--- src/rtl/mic_array_pkg.sv ---
// Shared types and constants for the microphone readout path.
package mic_array_pkg;

   typedef enum logic [2:0] {
      IDLE,
      WAIT_REQ,
      POP,
      LOAD,
      DONE
   } sched_state_e;

   localparam logic [7:0] HDR_SYNC  = 8'hA5;
   localparam int         MIC_IDX_W = 5;

endpackage

--- src/rtl/sync_edge_det.sv ---
// Two-flop synchronizer followed by an edge register; rise/fall are one-cycle
// pulses. Registers reset high so an idle-high line produces no edge.
module sync_edge_det (
   input  logic clk,
   input  logic rst_n,
   input  logic din,
   output logic rise,
   output logic fall
);

   logic [2:0] sr;

   always_ff @(posedge clk) begin
      if (!rst_n) sr <= 3'b111;
      else        sr <= {sr[1:0], din};
   end

   // sr[1] is the synchronized level, sr[2] its previous value
   assign rise = sr[1] & ~sr[2];
   assign fall = ~sr[1] & sr[2];

endmodule

--- src/rtl/mic_readout_sched.sv ---
// Readout scheduler: pops mic FIFOs round-robin, one byte per SPI request.
// Define MIC_SCHED_HEADER_EN to prefix each frame with sync + sequence bytes.
module mic_readout_sched
   import mic_array_pkg::*;
#(
   parameter int NUM_MICS  = 25,
   parameter int BIT_WIDTH = 8,
   parameter int ROUNDS    = 4
) (
   input  logic                          clk,
   input  logic                          rst_n,
   input  logic                          ssel,
   input  logic                          data_needed,
   input  logic [NUM_MICS-1:0]           fifo_rdempty,
   input  logic [NUM_MICS*BIT_WIDTH-1:0] fifo_q,
   output logic [NUM_MICS-1:0]           fifo_rdreq,
   output logic [7:0]                    tx_byte,
   output logic                          tx_valid,
   output logic                          frame_active,
   output logic [MIC_IDX_W-1:0]          mic_idx,
   output logic [15:0]                   underrun_cnt
);

`ifdef MIC_SCHED_HEADER_EN
   localparam int HDR_BYTES = 2;
`else
   localparam int HDR_BYTES = 0;
`endif
   localparam int FRAME_LEN = NUM_MICS*ROUNDS + HDR_BYTES;
   localparam int CNT_W     = $clog2(FRAME_LEN + 1);

   sched_state_e     state, state_next;
   logic             ssel_rise, ssel_fall, dn_rise, dn_fall_unused;
   logic             open_frame, abort_frame, req_go, load_go, late_go;
   logic             req_empty, cur_empty, last_byte, hdr_phase;
   logic [7:0]       q_msb, hdr_byte;
   logic [CNT_W-1:0] byte_cnt;

   sync_edge_det u_ssel_sync (
      .clk   (clk),
      .rst_n (rst_n),
      .din   (ssel),
      .rise  (ssel_rise),
      .fall  (ssel_fall)
   );

   sync_edge_det u_dn_sync (
      .clk   (clk),
      .rst_n (rst_n),
      .din   (data_needed),
      .rise  (dn_rise),
      .fall  (dn_fall_unused)
   );

   // Per-mic select of the current sample MSBs and empty flag
   always_comb begin
      q_msb     = 8'h00;
      cur_empty = 1'b1;
      for (int i = 0; i < NUM_MICS; i++) begin
         if (mic_idx == MIC_IDX_W'(i)) begin
            q_msb     = fifo_q[i*BIT_WIDTH + BIT_WIDTH-8 +: 8];
            cur_empty = fifo_rdempty[i];
         end
      end
   end

   assign last_byte = (byte_cnt == CNT_W'(FRAME_LEN-1));

`ifdef MIC_SCHED_HEADER_EN
   logic [7:0] seq_cnt, frame_seq;

   always_ff @(posedge clk) begin
      if (!rst_n) begin
         seq_cnt   <= 8'h00;
         frame_seq <= 8'h00;
      end else if (open_frame) begin
         frame_seq <= seq_cnt;
         seq_cnt   <= seq_cnt + 8'd1;
      end
   end

   assign hdr_phase = (byte_cnt < CNT_W'(HDR_BYTES));
   assign hdr_byte  = (byte_cnt == '0) ? HDR_SYNC : frame_seq;
`else
   assign hdr_phase = 1'b0;
   assign hdr_byte  = 8'h00;
`endif

   always_ff @(posedge clk) begin
      if (!rst_n) state <= IDLE;
      else        state <= state_next;
   end

   // ssel rising edge aborts from any state, including a pending pop
   always_comb begin
      state_next  = state;
      open_frame  = 1'b0;
      abort_frame = 1'b0;
      req_go      = 1'b0;
      load_go     = 1'b0;
      late_go     = 1'b0;
      if (ssel_rise) begin
         state_next  = IDLE;
         abort_frame = 1'b1;
      end else begin
         case (state)
            IDLE: begin
               if (ssel_fall) begin
                  state_next = WAIT_REQ;
                  open_frame = 1'b1;
               end
            end
            WAIT_REQ: begin
               if (dn_rise) begin
                  state_next = POP;
                  req_go     = 1'b1;
               end
            end
            POP: state_next = LOAD;
            LOAD: begin
               load_go    = 1'b1;
               state_next = last_byte ? DONE : WAIT_REQ;
            end
            DONE: late_go = dn_rise;
            default: state_next = IDLE;
         endcase
      end
   end

   always_ff @(posedge clk) begin
      if (!rst_n) begin
         fifo_rdreq   <= '0;
         tx_byte      <= 8'h00;
         tx_valid     <= 1'b0;
         frame_active <= 1'b0;
         mic_idx      <= '0;
         underrun_cnt <= 16'h0000;
         byte_cnt     <= '0;
         req_empty    <= 1'b0;
      end else begin
         fifo_rdreq <= '0;
         tx_valid   <= 1'b0;
         if (open_frame) begin
            mic_idx      <= '0;
            byte_cnt     <= '0;
            frame_active <= 1'b1;
         end
         if (abort_frame) frame_active <= 1'b0;
         if (req_go) begin
            req_empty <= cur_empty & ~hdr_phase;
            if (!cur_empty && !hdr_phase)
               fifo_rdreq <= NUM_MICS'(1) << mic_idx;
         end
         if (load_go) begin
            tx_valid <= 1'b1;
            byte_cnt <= byte_cnt + 1'b1;
            if (last_byte) frame_active <= 1'b0;
            if (hdr_phase) begin
               tx_byte <= hdr_byte;
            end else begin
               tx_byte <= req_empty ? 8'h00 : q_msb;
               if (req_empty && underrun_cnt != 16'hFFFF)
                  underrun_cnt <= underrun_cnt + 16'd1;
               mic_idx <= (mic_idx == MIC_IDX_W'(NUM_MICS-1)) ? '0 : mic_idx + 1'b1;
            end
         end
         // Requests past the frame end are padded without touching the FIFOs
         if (late_go) begin
            tx_byte  <= 8'h00;
            tx_valid <= 1'b1;
         end
      end
   end

endmodule

--- config.mk ---
export PLATFORM = ihp-sg13g2
export DESIGN_NAME = mic_readout_sched
export DESIGN_NICKNAME = d
export VERILOG_FILES = /design/src/rtl/mic_array_pkg.sv /design/src/rtl/sync_edge_det.sv /design/src/rtl/mic_readout_sched.sv
export SDC_FILE = /design/constraint.sdc
export NUM_CORES = 1
export LEC_CHECK = 0
export ABC_AREA = 1
export BUFFER_PORTS_ARGS = -buffer_cell sg13g2_buf_2
export CORE_ASPECT_RATIO = 0.9
export CORE_MARGIN = 18
export CORE_UTILIZATION = 40
export CTS_CLUSTER_SIZE = 4
export DETAILED_ROUTE_END_ITERATION = 10
export GPL_TIMING_DRIVEN = 0
export PLACE_DENSITY = 0.71
export SLEW_MARGIN = 5
export SYNTH_ARGS = -nofsm -noshare
export SYNTH_HDL_FRONTEND = slang
export SYNTH_HIERARCHICAL = 1
export SYNTH_SLANG_ARGS = --single-unit
--- constraint.sdc ---
create_clock -name clk -period 2.6 [get_ports clk]
set_input_delay 0.26 -clock clk [delete_from_list [all_inputs] [get_ports clk]]
set_output_delay 0.26 -clock clk [all_outputs]
set_load 0.005 [all_outputs]
# Word level (Yosys, flattened, before mapping)
# Cells that the tools add are included.
# Widths: inputs -> output; s select.
[totals]
ff_bits = 73
in_bits = 229
elab_cells = 142
[op_classes]
n_addsub = 3
eq_ne = 32
shift = 1
mux = 77
bitwise = 9
n_reduce_logical = 9
[op_table]
columns = ["operator", "n"]
rows = [
  ["$mux 8", 26],
  ["$eq 5x5->1 const B", 9],
  ["$mux 1", 42],
  ["$eq 5x4->1 const B", 8],
  ["$shl 1x5->25 const A", 1],
  ["$eq 5x3->1 const B", 4],
  ["$add 16x1->16 const B", 1],
  ["$ne 16x16->1 const B", 1],
  ["$mux 5", 3],
  ["$pmux 3 s5", 1],
  ["$mux 7", 2],
  ["$eq 5x2->1 const B", 2],
  ["$mux 3", 3],
  ["$add 7x1->7 const B", 1],
  ["$eq 7x7->1 const B", 1],
  ["$eq 3x2->1 const B", 2],
  ["$not 1->1", 6],
  ["$add 5x1->5 const B", 1],
  ["$eq 5x1->1 const B", 1],
  ["$logic_not 5->1", 1],
  ["$ne 2x2->1 const B", 2],
  ["$reduce_or 2->1", 2],
  ["$and 1x1->1", 3],
  ["$eq 3x1->1 const B", 1],
  ["7 further kinds", 7],
]

# Logic depth before layout (Yosys ltp)
# Gate-level depths: netlist of the first run.
[logic_depth]
depth_word = 27
ltp_mapped = 25
mapped_depth_nobuf = 23

# Cells and area by module
# Netlist of the first run, hierarchy kept.
[by_module_without_submodules]
columns = ["mod", "n_inst", "cells_each", "area_per_inst_um2", "seq_area_each_um2"]
rows = [
  ["mic_readout_sched", 1, 594, 8210.3, 3282.2],
  ["sync_edge_det", 2, 13, 230.4, 147.0],
]

# Worst setup path after synthesis of the first run
# OpenSTA, ideal clock, no wires.
[synth_timing]
path_type = "flip-flop to flip-flop"
startpoint = "reg mic_idx[0]"
endpoint = "reg fifo_rdreq[14]"
setup_time_ps = 119
t_arrival_ps = 1570
setup_slack_ps = 911
path_stages_with_launch = 25
period_less_slack_ps = 1689
cell_sequence = "dfrbpq_1 -> buf_16 -> nor3_2 -> inv_2 -> nor2_2 -> a21oi_2 -> nand2_1 -> nand2_1 -> nand3_1 -> nand2_1 -> nand2_1 -> nand2_1 -> nand2_1 -> nand2_1 -> nand2_1 -> nand2_1 -> nand2_1 -> nand2_1 -> nand2_1 -> nand2_2 -> nand2_2 -> nand3_1 -> buf_8 -> buf_16 -> nor2b_2"
[synth_via]
elab_chain_len = 27
[synth_lines]
columns = ["item", "line", "rtl"]
rows = [
  ["from (decl)", "mic_readout_sched.sv:20", "output logic [MIC_IDX_W-1:0] mic_idx,"],
  ["from (signal assigned)", "mic_readout_sched.sv:164", "mic_idx <= (mic_idx == MIC_IDX_W'(NUM_MICS-1)) ? '0 : mic_idx + 1'b1;"],
  ["$logic_not 5->1", "mic_readout_sched.sv:60", "if (mic_idx == MIC_IDX_W'(i)) begin"],
  ["$mux 1 (25 in a row)", "mic_readout_sched.sv:60", ""],
  ["$reduce_or 3->1 (no line)", "-", ""],
  ["to (signal assigned)", "mic_readout_sched.sv:152", "fifo_rdreq <= NUM_MICS'(1) << mic_idx;"],
  ["to (decl)", "mic_readout_sched.sv:16", "output logic [NUM_MICS-1:0] fifo_rdreq,"],
]
# Parallel ways exist; a longest one is shown, timed or not.
# A chain may end at the register's enable or synchronous reset.

# Worst setup path after layout of the first run
[layout_timing]
startpoint = "reg mic_idx[1]"
endpoint = "reg fifo_rdreq[24]"
# Same word-level chain as after synthesis.

==> results of run 1 <==
## worst max-delay path: cells and delay by family (launching register included)
kind / cells / cell delay, ns
flops: 1 / 0.27
simple gates: 13 / 1.03
buf+inv: 6 / 0.84
compound gates: 1 / 0.08
## power by group
group,switching (mW),internal [mW]
Sequential,0.00294,1.52
Clock,0.386,0.927
Combinational,0.0766,0.112
## sequential cells by signal, summed over array words and instances, names as in the netlist
register,flops
fifo_rdreq,25
underrun_cnt,16
tx_byte,8
byte_cnt,7
mic_idx,5
state,3
u_dn_sync/sr,3
u_ssel_sync/sr,3
frame_active,1
req_empty,1
tx_valid,1
## worst max-delay path by stage
stage	from	endpoint	slack [ns]	cells past startpoint
detailed placement	mic_idx[0]	fifo_rdreq[24]	0.14	27
global route	mic_idx[1]	fifo_rdreq[24]	0.04	25
floorplan	mic_idx[0]	fifo_rdreq[14]	0.91	24
CTS	mic_idx[0]	fifo_rdreq[24]	0.11	27
global placement	mic_idx[0]	fifo_rdreq[21]	0.51	23
finish	mic_idx[1]	fifo_rdreq[24]	0.24	20
## layout make-up
type	count	share of cell area
Tie cell	73	0.04161
Timing Repair Buffer	311	0.2186
Multi-Input combinational cell	443	0.3376
Clock inverter	7	0.002992
Buffer	19	0.02251
Clock buffer	17	0.05885
Sequential cell	73	0.2808
Inverter	80	0.03705
## through the flow
stage	instances	setup WS, ns	total power, mW	hold WS [ns]
final	1023	0.2396	3.025	0.1198
after global routing	1023	0.03951	3.106	0.1111
after CTS	1023	0.1119	3.032	0.1141
after detailed placement	999	0.1353	1.719	0.2524
after global placement	972	0.5076	1.715	0.2502
after floorplan	688	0.9111	1.588	0.2467
## placed cells by master (no fill, tap or decap), types with 32 or more instances in the layout
| cell type | n |
|---|---|
| a22oi_1 | 45 |
| a21oi_1 | 41 |
| buf_2 | 292 |
| nor2_1 | 48 |
| nor2b_1 | 39 |
| dfrbpq_1 | 73 |
| nand2_1 | 81 |
| buf_1 | 32 |
| tiehi | 73 |
| inv_1 | 77 |
## metal layers
| layer | track usage | vias to the layer above | share of wire |
|---|---|---|---|
| Metal3 | 0.2266 | 281 | 0.46 |
| Metal2 | 0.3005 | 2718 | 0.48 |
| Metal4 | 0.003055 | 15 | 0.057 |
| Metal5 | 0 | - | 0.0019 |
| Metal1 | - | 2905 | - |
==> impl_metrics.py, run 1 <==
metrics = {
    "critical_path": {
        "crit_path_max_fanout": 8,
        "endpoint_kind": "flip-flop",
        "crit_arrival_ns": 2.52,
        "crit_chain": "inv_2 -> nor3_2 -> inv_1 -> nor2_1 -> buf_1 -> a21oi_1 -> nand2_1 -> nand2_1 -> nand2_1 -> nand2_1 -> nand2_1 -> nand2_1 -> nand2_1 -> nand2_2 -> nand2_2 -> nand3_1 -> buf_8 -> buf_16 -> buf_2 -> nor2b_2",
        "r2r_cells": 20,
        "cp-start-kind": "flip-flop",
        "timing.critical_path.mode_cell": "nand2_1",
        "required_ns": 2.76,
        "reg2reg_slack_ns": 0.24,
        "max_stage_delay_ns": 0.31,
        "worstSetupPathType": "flip-flop to flip-flop",
        "r2r-end": "fifo_rdreq[24]",
        "critPathSlowestCell": "buf_1",
        "timing.rr.start": "mic_idx[1]",
    },
    "power": {
        "peakVddDrop_uv": 8372,
        "p_per_area_nw_per_um2": 237.6,
        "p_leak_nw": 591.5,
    },
    "hold_path": {
        "hp-start": "ssel",
        "holdPathEnd": "u_ssel_sync/sr[0]",
        "worstHoldPathType": "input port to flip-flop",
        "holdPathStages": 3,
    },
    "route": {
        "drt-vias-per-instance": 5.786,
        "wl_per_cell_um": 32.94,
        "drt-initial-drc-count": 467,
        "drt_pre_antenna_iters": 5,
        "route.metal4.wl_um": 1917,
        "via_count": 5919,
        "totalWireLength_um": 33690,
        "antenna_left": 0,
        "wl_metal2_um": 16120,
        "drc_errors": 0,
        "metal3_length_um": 15590,
    },
    "logic_synthesis": {
        "ys.warnings.count": 5,
        "syn_area_um2": 8655,
        "syn_inst": 618,
        "avgSynthCellArea_um2": 14.00,
    },
    "finish": {
        "syn_to_final_growth_pct": 47.13,
        "nets": 1247,
        "post-route-util": 0.6054,
        "fill_cells": 1198,
        "stdcell_area_um2": 12730,
        "drive_above_1_share": 0.3734,
        "multi_input_area_um2": 4298,
        "antennaDiodeCount": 0,
        "regArea_um2": 3576,
    },
    "clock_network": {
        "htree_levels": 4,
        "cts_setup_buffers": 0,
        "cts.hold.buffers_added": 0,
        "clk_pin_slew_ns": 0.03,
        "clock-root-buffer": "buf_8",
        "clockBufferDepth": 2,
        "cts_resized": 0,
        "cts_buffers": 17,
        "clk_latency_ns": 0.29,
        "cts_sinks": 73,
        "cts_tree": "built",
    },
    "global_route": {
        "antenna_found_initial": 0,
        "grt_start_max_net_pins": 17,
        "track_usage": 0.1307,
        "overflow": 0,
        "first_global_vias": 5926,
        "grt_pass1_wl_um": 46800,
    },
    "sta": {
        "tightest_slew_ns": 0.5224,
        "grt_setup_unrepaired": "false",
        "post-route-min-period_ns": 2.360,
        "relSlewSlack": 0.7917,
        "period_share": 0.9079,
        "fin_tns_setup_ns": 0,
        "max_freq_mhz": 423.7,
        "setup_viol": 0,
        "maxSlewViolCount": 0,
        "hold_viol": 0,
        "drv_fanout": 1,
        "finClkSkew_ns": 0.006309,
    },
    "place": {
        "dpl.hpwl_um": 28960,
        "port_buffers": 284,
        "gp_congestion": 0.5675,
        "postPlaceCellArea_um2": 11940,
    },
    "floorplanning": {
        "row_count": 36,
        "pin_count": 285,
        "initial_utilization": 0.4115,
        "taps": 0,
        "core_area_um2": 21030,
        "fp.dieW_um": 191.1,
        "dieArea_um2": 33540,
        "die_height_um": 175.5,
    },
    "outcome": {
        "violations": "fanout limit",
        "status": "finished with violations",
    },
    "flow_run": {
        "max_cap_viol_count": 0,
    },
}
(Power assumes the default switching activity.)
==> inputs of run 2 (changes only) <==
==> constraint.sdc (replaced) <==
create_clock -name clk -period 2.4 [get_ports clk]
set_input_delay 0.72 -clock clk [delete_from_list [all_inputs] [get_ports clk]]
set_output_delay 0.72 -clock clk [all_outputs]
set_load 0.005 [all_outputs]
==> run 2 against run 1 <==
Effect of this change: the flow still finishes with violations (fanout limit); clock power grew 8%; worst setup slack lost 0.10 ns; critical path depth shrank 2; critical endpoint unchanged; largest cell class unchanged.
==> impl_metrics.py, run 2 (same netlist as run 1, synthesis figures left out) <==
metrics = {
    "outcome": {
        "status": "finished with violations",
        "violations": "fanout limit",
    },
    "critical_path": {
        "timing.critical_path.mode_cell": "nand2_2",
        "r2r_cells": 18,
        "crit_chain": "buf_4 -> nor2_2 -> inv_1 -> nor2_1 -> inv_1 -> nor2_2 -> buf_1 -> a221oi_1 -> nand2_1 -> nand2_1 -> nand2_2 -> nand2_2 -> nand2_2 -> nand3_1 -> buf_8 -> buf_16 -> buf_4 -> nor2b_2",
        "cp-start-kind": "flip-flop",
        "critPathSlowestCell": "buf_1",
        "required_ns": 2.56,
        "endpoint_kind": "flip-flop",
        "max_stage_delay_ns": 0.30,
        "worstSetupPathType": "flip-flop to flip-flop",
        "crit_path_max_fanout": 8,
        "reg2reg_slack_ns": 0.14,
        "crit_arrival_ns": 2.43,
        "timing.rr.start": "mic_idx[2]",
        "r2r-end": "fifo_rdreq[24]",
    },
    "global_route": {
        "grt_pass1_wl_um": 46820,
        "track_usage": 0.1307,
        "grt_start_max_net_pins": 17,
        "first_global_vias": 5928,
        "overflow": 0,
        "antenna_found_initial": 0,
    },
    "sta": {
        "post-route-min-period_ns": 2.263,
        "relSlewSlack": 0.7888,
        "max_freq_mhz": 441.9,
        "drv_fanout": 1,
        "tightest_slew_ns": 0.5297,
        "finClkSkew_ns": 0.005635,
        "hold_viol": 0,
        "maxSlewViolCount": 0,
        "period_share": 0.9430,
        "setup_viol": 0,
    },
    "power": {
        "switchingPower_uw": 503.5,
        "power_frac_clock": 0.434,
        "comb_power_share": 0.063,
        "p_seq_frac": 0.504,
        "peakVddDrop_uv": 9279,
        "p_int_mw": 2.772,
        "p_per_area_nw_per_um2": 255.1,
        "sw_frac_of_total": 0.1537,
        "p_leak_nw": 586.2,
        "total_power_mw": 3.276,
    },
    "finish": {
        "final_cell_mix": "buf_2, nand2_1, inv_1, tiehi, dfrbpq_1",
        "top_register": "fifo_rdreq",
        "nets": 1255,
        "stdcell_count": 1031,
        "largestRegisters": "fifo_rdreq (25), underrun_cnt (16), tx_byte (8)",
        "syn_to_final_growth_pct": 48.36,
        "fill_cells": 1199,
        "antennaDiodeCount": 0,
        "largest_register_ffs": 25,
        "final_common_cell": "buf_2",
        "drive_above_1_share": 0.3783,
    },
    "hold_path": {
        "holdPathStages": 2,
        "worstHoldPathType": "flip-flop to flip-flop",
        "holdPathEnd": "u_dn_sync/sr[1]",
        "hp-start": "u_dn_sync/sr[0]",
    },
    "clock_network": {
        "clockBufferDepth": 2,
        "htree_levels": 4,
        "clk_pin_slew_ns": 0.03,
        "cts_buffers": 17,
        "cts_tree": "built",
        "clk_latency_ns": 0.29,
        "cts_sinks": 73,
        "clock-root-buffer": "buf_8",
    },
    "route": {
        "metal3_length_um": 15550,
        "drc_errors": 0,
        "wl_metal2_um": 16230,
        "totalWireLength_um": 33890,
        "via_count": 5964,
        "route.metal4.wl_um": 2006,
        "drt-initial-drc-count": 494,
        "antenna_left": 0,
        "wl_per_cell_um": 32.87,
        "drt_pre_antenna_iters": 5,
        "drt-vias-per-instance": 5.785,
    },
    "place": {
        "dp_cells": 999,
        "dpl.hpwl_um": 28960,
        "port_buffers": 284,
        "gp_congestion": 0.5675,
    },
    "floorplanning": {
        "dieArea_um2": 33540,
        "taps": 0,
        "die_height_um": 175.5,
        "initial_utilization": 0.4115,
        "core_area_um2": 21030,
        "pin_count": 285,
        "row_count": 36,
        "fp.dieW_um": 191.1,
    },
    "flow_run": {
        "max_cap_viol_count": 0,
    },
}
==> run 2: cell count changes in the layout (fill, tap and decap cells not counted) <==
cell      change
buf_1         +5
buf_2         -3
buf_4         +6
dfrbpq_1      -3
dfrbpq_2      +3
inv_1         -1
inv_2         +1
nand2_1       -1
nand2_2       +1
==> run 2: how the worst max path moves through the flow <==
stage | from | to | slack [ns]
floorplan | fifo_rdempty[3] | fifo_rdreq[14] | 0.50
global placement | fifo_rdempty[3] | fifo_rdreq[21] | 0.25
detailed placement | mic_idx[0] | fifo_rdreq[24] | -0.06
CTS | mic_idx[0] | fifo_rdreq[24] | 0.005
global route | mic_idx[0] | fifo_rdreq[24] | -0.03
finish | mic_idx[2] | fifo_rdreq[24] | 0.14
==> run 2: layout make-up <==
type                    count  area, µm²  share of cell area
multi-input cells         443       4302              0.3350
tie cells                  73      529.8             0.04126
flip-flops and latches     73       3582              0.2789
plain buffers              19      286.7             0.02233
inverters                  80      473.6             0.03688
clock buffers              17      749.3             0.05836
clock inverters             7      38.10            0.002967
repair buffers            319       2879              0.2242
==> run 2: repair_timing <==
| action | 4_1_cts | 5_1_grt |
|---|---|---|
| endpoints found under the setup margin | 16 | 25 |
| hold buffers | 0 | 0 |
| setup buffers | 0 | 8 |
| resized for setup | 3 | 17 |
| pin swaps | 0 | 2 |
==> run 2: routing by layer <==
metal,share of wire,GRT usage,vias up
Metal5,0.0033,0,-
Metal4,0.059,0.003055,19
Metal3,0.46,0.2266,304
Metal2,0.48,0.3007,2717
Metal1,-,-,2924
==> run 2: worst max-delay path: cells and delay by family, from the launching register on <==
family | cells | cell delay [ns]
compound gates | 1 | 0.16
buf+inv | 7 | 0.94
flops | 1 | 0.18
simple gates | 10 | 0.83
==> run 2: stage by stage <==
stage | hold WS (ns) | worst slack, ns | setup TNS [ns] | cell area, µm² | utilization
final | 0.2591 | 0.1369 | 0 | 12840 | 0.6105
after global routing | 0.2809 | -0.02613 | -0.08331 | 12840 | 0.6105
after detailed placement | 0.2524 | -0.06469 | -0.8867 | 11940 | 0.5675
after global placement | 0.2502 | 0.2458 | 0 | 11740 | 0.5581
after floorplan | 0.2467 | 0.5005 | 0 | 9163 | -
after CTS | 0.2598 | 0.005384 | 0 | 12730 | 0.6052
==> run 2: power by group through the flow <==
stage	Clock, mW	Sequential [mW]	Combinational (mW)
2_1_floorplan	0	1.66	0.0569
3_3_place_gp	0	1.66	0.194
3_5_place_dp	0	1.66	0.198
4_1_cts	1.44	1.65	0.199
5_1_grt	1.50	1.65	0.221
6_report	1.42	1.65	0.205
==> inputs of run 3 (changes only) <==
- GPL_TIMING_DRIVEN: 0 -> default
==> run 3 against run 2 <==
Effect of this change: the run still ends with fanout limit unresolved; routed wire length is 5.3% lower; worst hold slack better by 0.0043 ns; utilization is 1.5 points lower; register-to-register slack better by 0.17 ns; sequential share of layout area is 0.67 points higher; cell count is 1.6% lower; critical path type unchanged; largest cell class unchanged; highest routed layer unchanged.
==> impl_metrics.py, run 3 (same netlist as run 1, synthesis figures left out) <==
metrics = {
    "global_route": {
        "grt_start_max_net_pins": 17,
        "track_usage": 0.1235,
        "antenna_found_initial": 0,
        "grt_pass1_wl_um": 44460,
        "first_global_vias": 5788,
        "overflow": 0,
    },
    "clock_network": {
        "cts_setup_buffers": 0,
        "cts_tree": "built",
        "clockBufferDepth": 2,
        "cts_sinks": 73,
        "cts_resized": 0,
        "htree_levels": 4,
        "clk_pin_slew_ns": 0.03,
        "cts_buffers": 17,
        "cts.hold.buffers_added": 0,
        "clock-root-buffer": "buf_8",
        "clk_latency_ns": 0.29,
    },
    "finish": {
        "final_common_cell": "buf_2",
        "nets": 1239,
        "drive_above_1_share": 0.3655,
        "syn_to_final_growth_pct": 44.68,
        "regArea_um2": 3576,
        "antennaDiodeCount": 0,
        "top_register": "fifo_rdreq",
        "final_cell_mix": "buf_2, nand2_1, inv_1, dfrbpq_1, tiehi",
        "stdcell_area_um2": 12520,
        "fill_cells": 1231,
        "largestRegisters": "fifo_rdreq (25), underrun_cnt (16), tx_byte (8)",
        "stdcell_count": 1015,
        "post-route-util": 0.5953,
        "multi_input_area_um2": 4298,
        "largest_register_ffs": 25,
    },
    "power": {
        "p_leak_nw": 599.4,
        "p_per_area_nw_per_um2": 261.2,
        "peakVddDrop_uv": 4670,
        "total_power_mw": 3.271,
    },
    "floorplanning": {
        "core_area_um2": 21030,
        "row_count": 36,
        "initial_utilization": 0.4115,
        "dieArea_um2": 33540,
        "taps": 0,
        "pin_count": 285,
        "die_height_um": 175.5,
        "fp.dieW_um": 191.1,
    },
    "sta": {
        "period_share": 0.8732,
        "tightest_slew_ns": 0.5525,
        "setup_viol": 0,
        "fin_tns_setup_ns": 0,
        "max_freq_mhz": 477.2,
        "post-route-min-period_ns": 2.096,
        "hold_viol": 0,
        "maxSlewViolCount": 0,
        "grt_setup_unrepaired": "false",
        "drv_fanout": 1,
        "relSlewSlack": 0.7796,
        "whs_ns": 0.2633,
        "setup_slack_ns": 0.3043,
        "finClkSkew_ns": 0.008461,
    },
    "route": {
        "drt-initial-drc-count": 425,
        "wl_per_cell_um": 31.63,
        "via_count": 5762,
        "drc_errors": 0,
        "antenna_left": 0,
        "totalWireLength_um": 32110,
        "drt-vias-per-instance": 5.677,
        "drt_pre_antenna_iters": 5,
    },
    "critical_path": {
        "worstSetupPathType": "flip-flop to flip-flop",
        "r2r-end": "fifo_rdreq[15]",
        "reg2reg_slack_ns": 0.30,
        "timing.rr.start": "mic_idx[0]",
        "cp-start-kind": "flip-flop",
        "endpoint_kind": "flip-flop",
        "r2r_cells": 22,
        "crit_arrival_ns": 2.26,
        "required_ns": 2.57,
        "crit_path_max_fanout": 8,
    },
    "place": {
        "dpl.hpwl_um": 27280,
        "postPlaceCellArea_um2": 11730,
        "dp_cells": 991,
        "port_buffers": 284,
        "dp_slack_ns": 0.1582,
        "gp_congestion": 0.5609,
    },
    "flow_run": {
        "max_cap_viol_count": 0,
    },
    "outcome": {
        "violations": "fanout limit",
        "status": "finished with violations",
    },
    "hold_path": {
        "holdPathEnd": "u_ssel_sync/sr[1]",
        "worstHoldPathType": "flip-flop to flip-flop",
        "hp-start": "u_ssel_sync/sr[0]",
        "holdPathStages": 2,
    },
}
## run 3: changes by cell type in the layout (fill, tap and decap cells not counted), sizes merged
cell / change
buf: -16
## run 3: layer usage
metal | part of all wire | GRT usage | wire length [µm] | vias up
Metal1 | - | - | - | 2896
Metal5 | 0.00069 | 0 | 22 | -
Metal2 | 0.49 | 0.2946 | 15810 | 2613
Metal3 | 0.45 | 0.2081 | 14530 | 251
Metal4 | 0.054 | 0 | 1748 | 2
## run 3: worst max-delay path: stages, from the launching register on
cell	delay, ns
dfrbpq_1	0.24
nor3_2	0.19
inv_2	0.08
nor2_2	0.20
a21oi_2	0.10
nand2_1	0.05
nand2_1	0.05
nand3_1	0.04
nand2_1	0.05
nand2_1	0.04
nand2_1	0.05
nand2_1	0.04
nand2_1	0.05
nand2_1	0.03
nand2_1	0.05
nand2_1	0.04
nand2_1	0.07
nand2_1	0.07
nand2_2	0.05
nand2_2	0.04
nand3_1	0.19
buf_1	0.21
nor2b_2	0.07
## run 3: worst max-delay path by stage
stage                     cells past startpoint              to             from
final                                        22  fifo_rdreq[15]       mic_idx[0]
after global routing                         22   fifo_rdreq[8]       mic_idx[0]
after CTS                                    22  fifo_rdreq[15]       mic_idx[0]
after detailed placement                     23  fifo_rdreq[15]  fifo_rdempty[3]
after global placement                       23  fifo_rdreq[10]  fifo_rdempty[0]
after floorplan                              23  fifo_rdreq[14]  fifo_rdempty[3]
## run 3: power by group
group | internal (mW) | switching, mW | total [mW]
logic | 0.120 | 0.0813 | 0.202
clock network | 1.00 | 0.415 | 1.42
registers | 1.65 | 0.00340 | 1.65
## run 3: final cells by class
type	count	area share
Multi-Input combinational cell	443	0.3433
Sequential cell	73	0.2856
Timing Repair Buffer	322	0.2282
Clock buffer	17	0.05985
Tie cell	73	0.04231
Inverter	80	0.03768
Clock inverter	7	0.003043
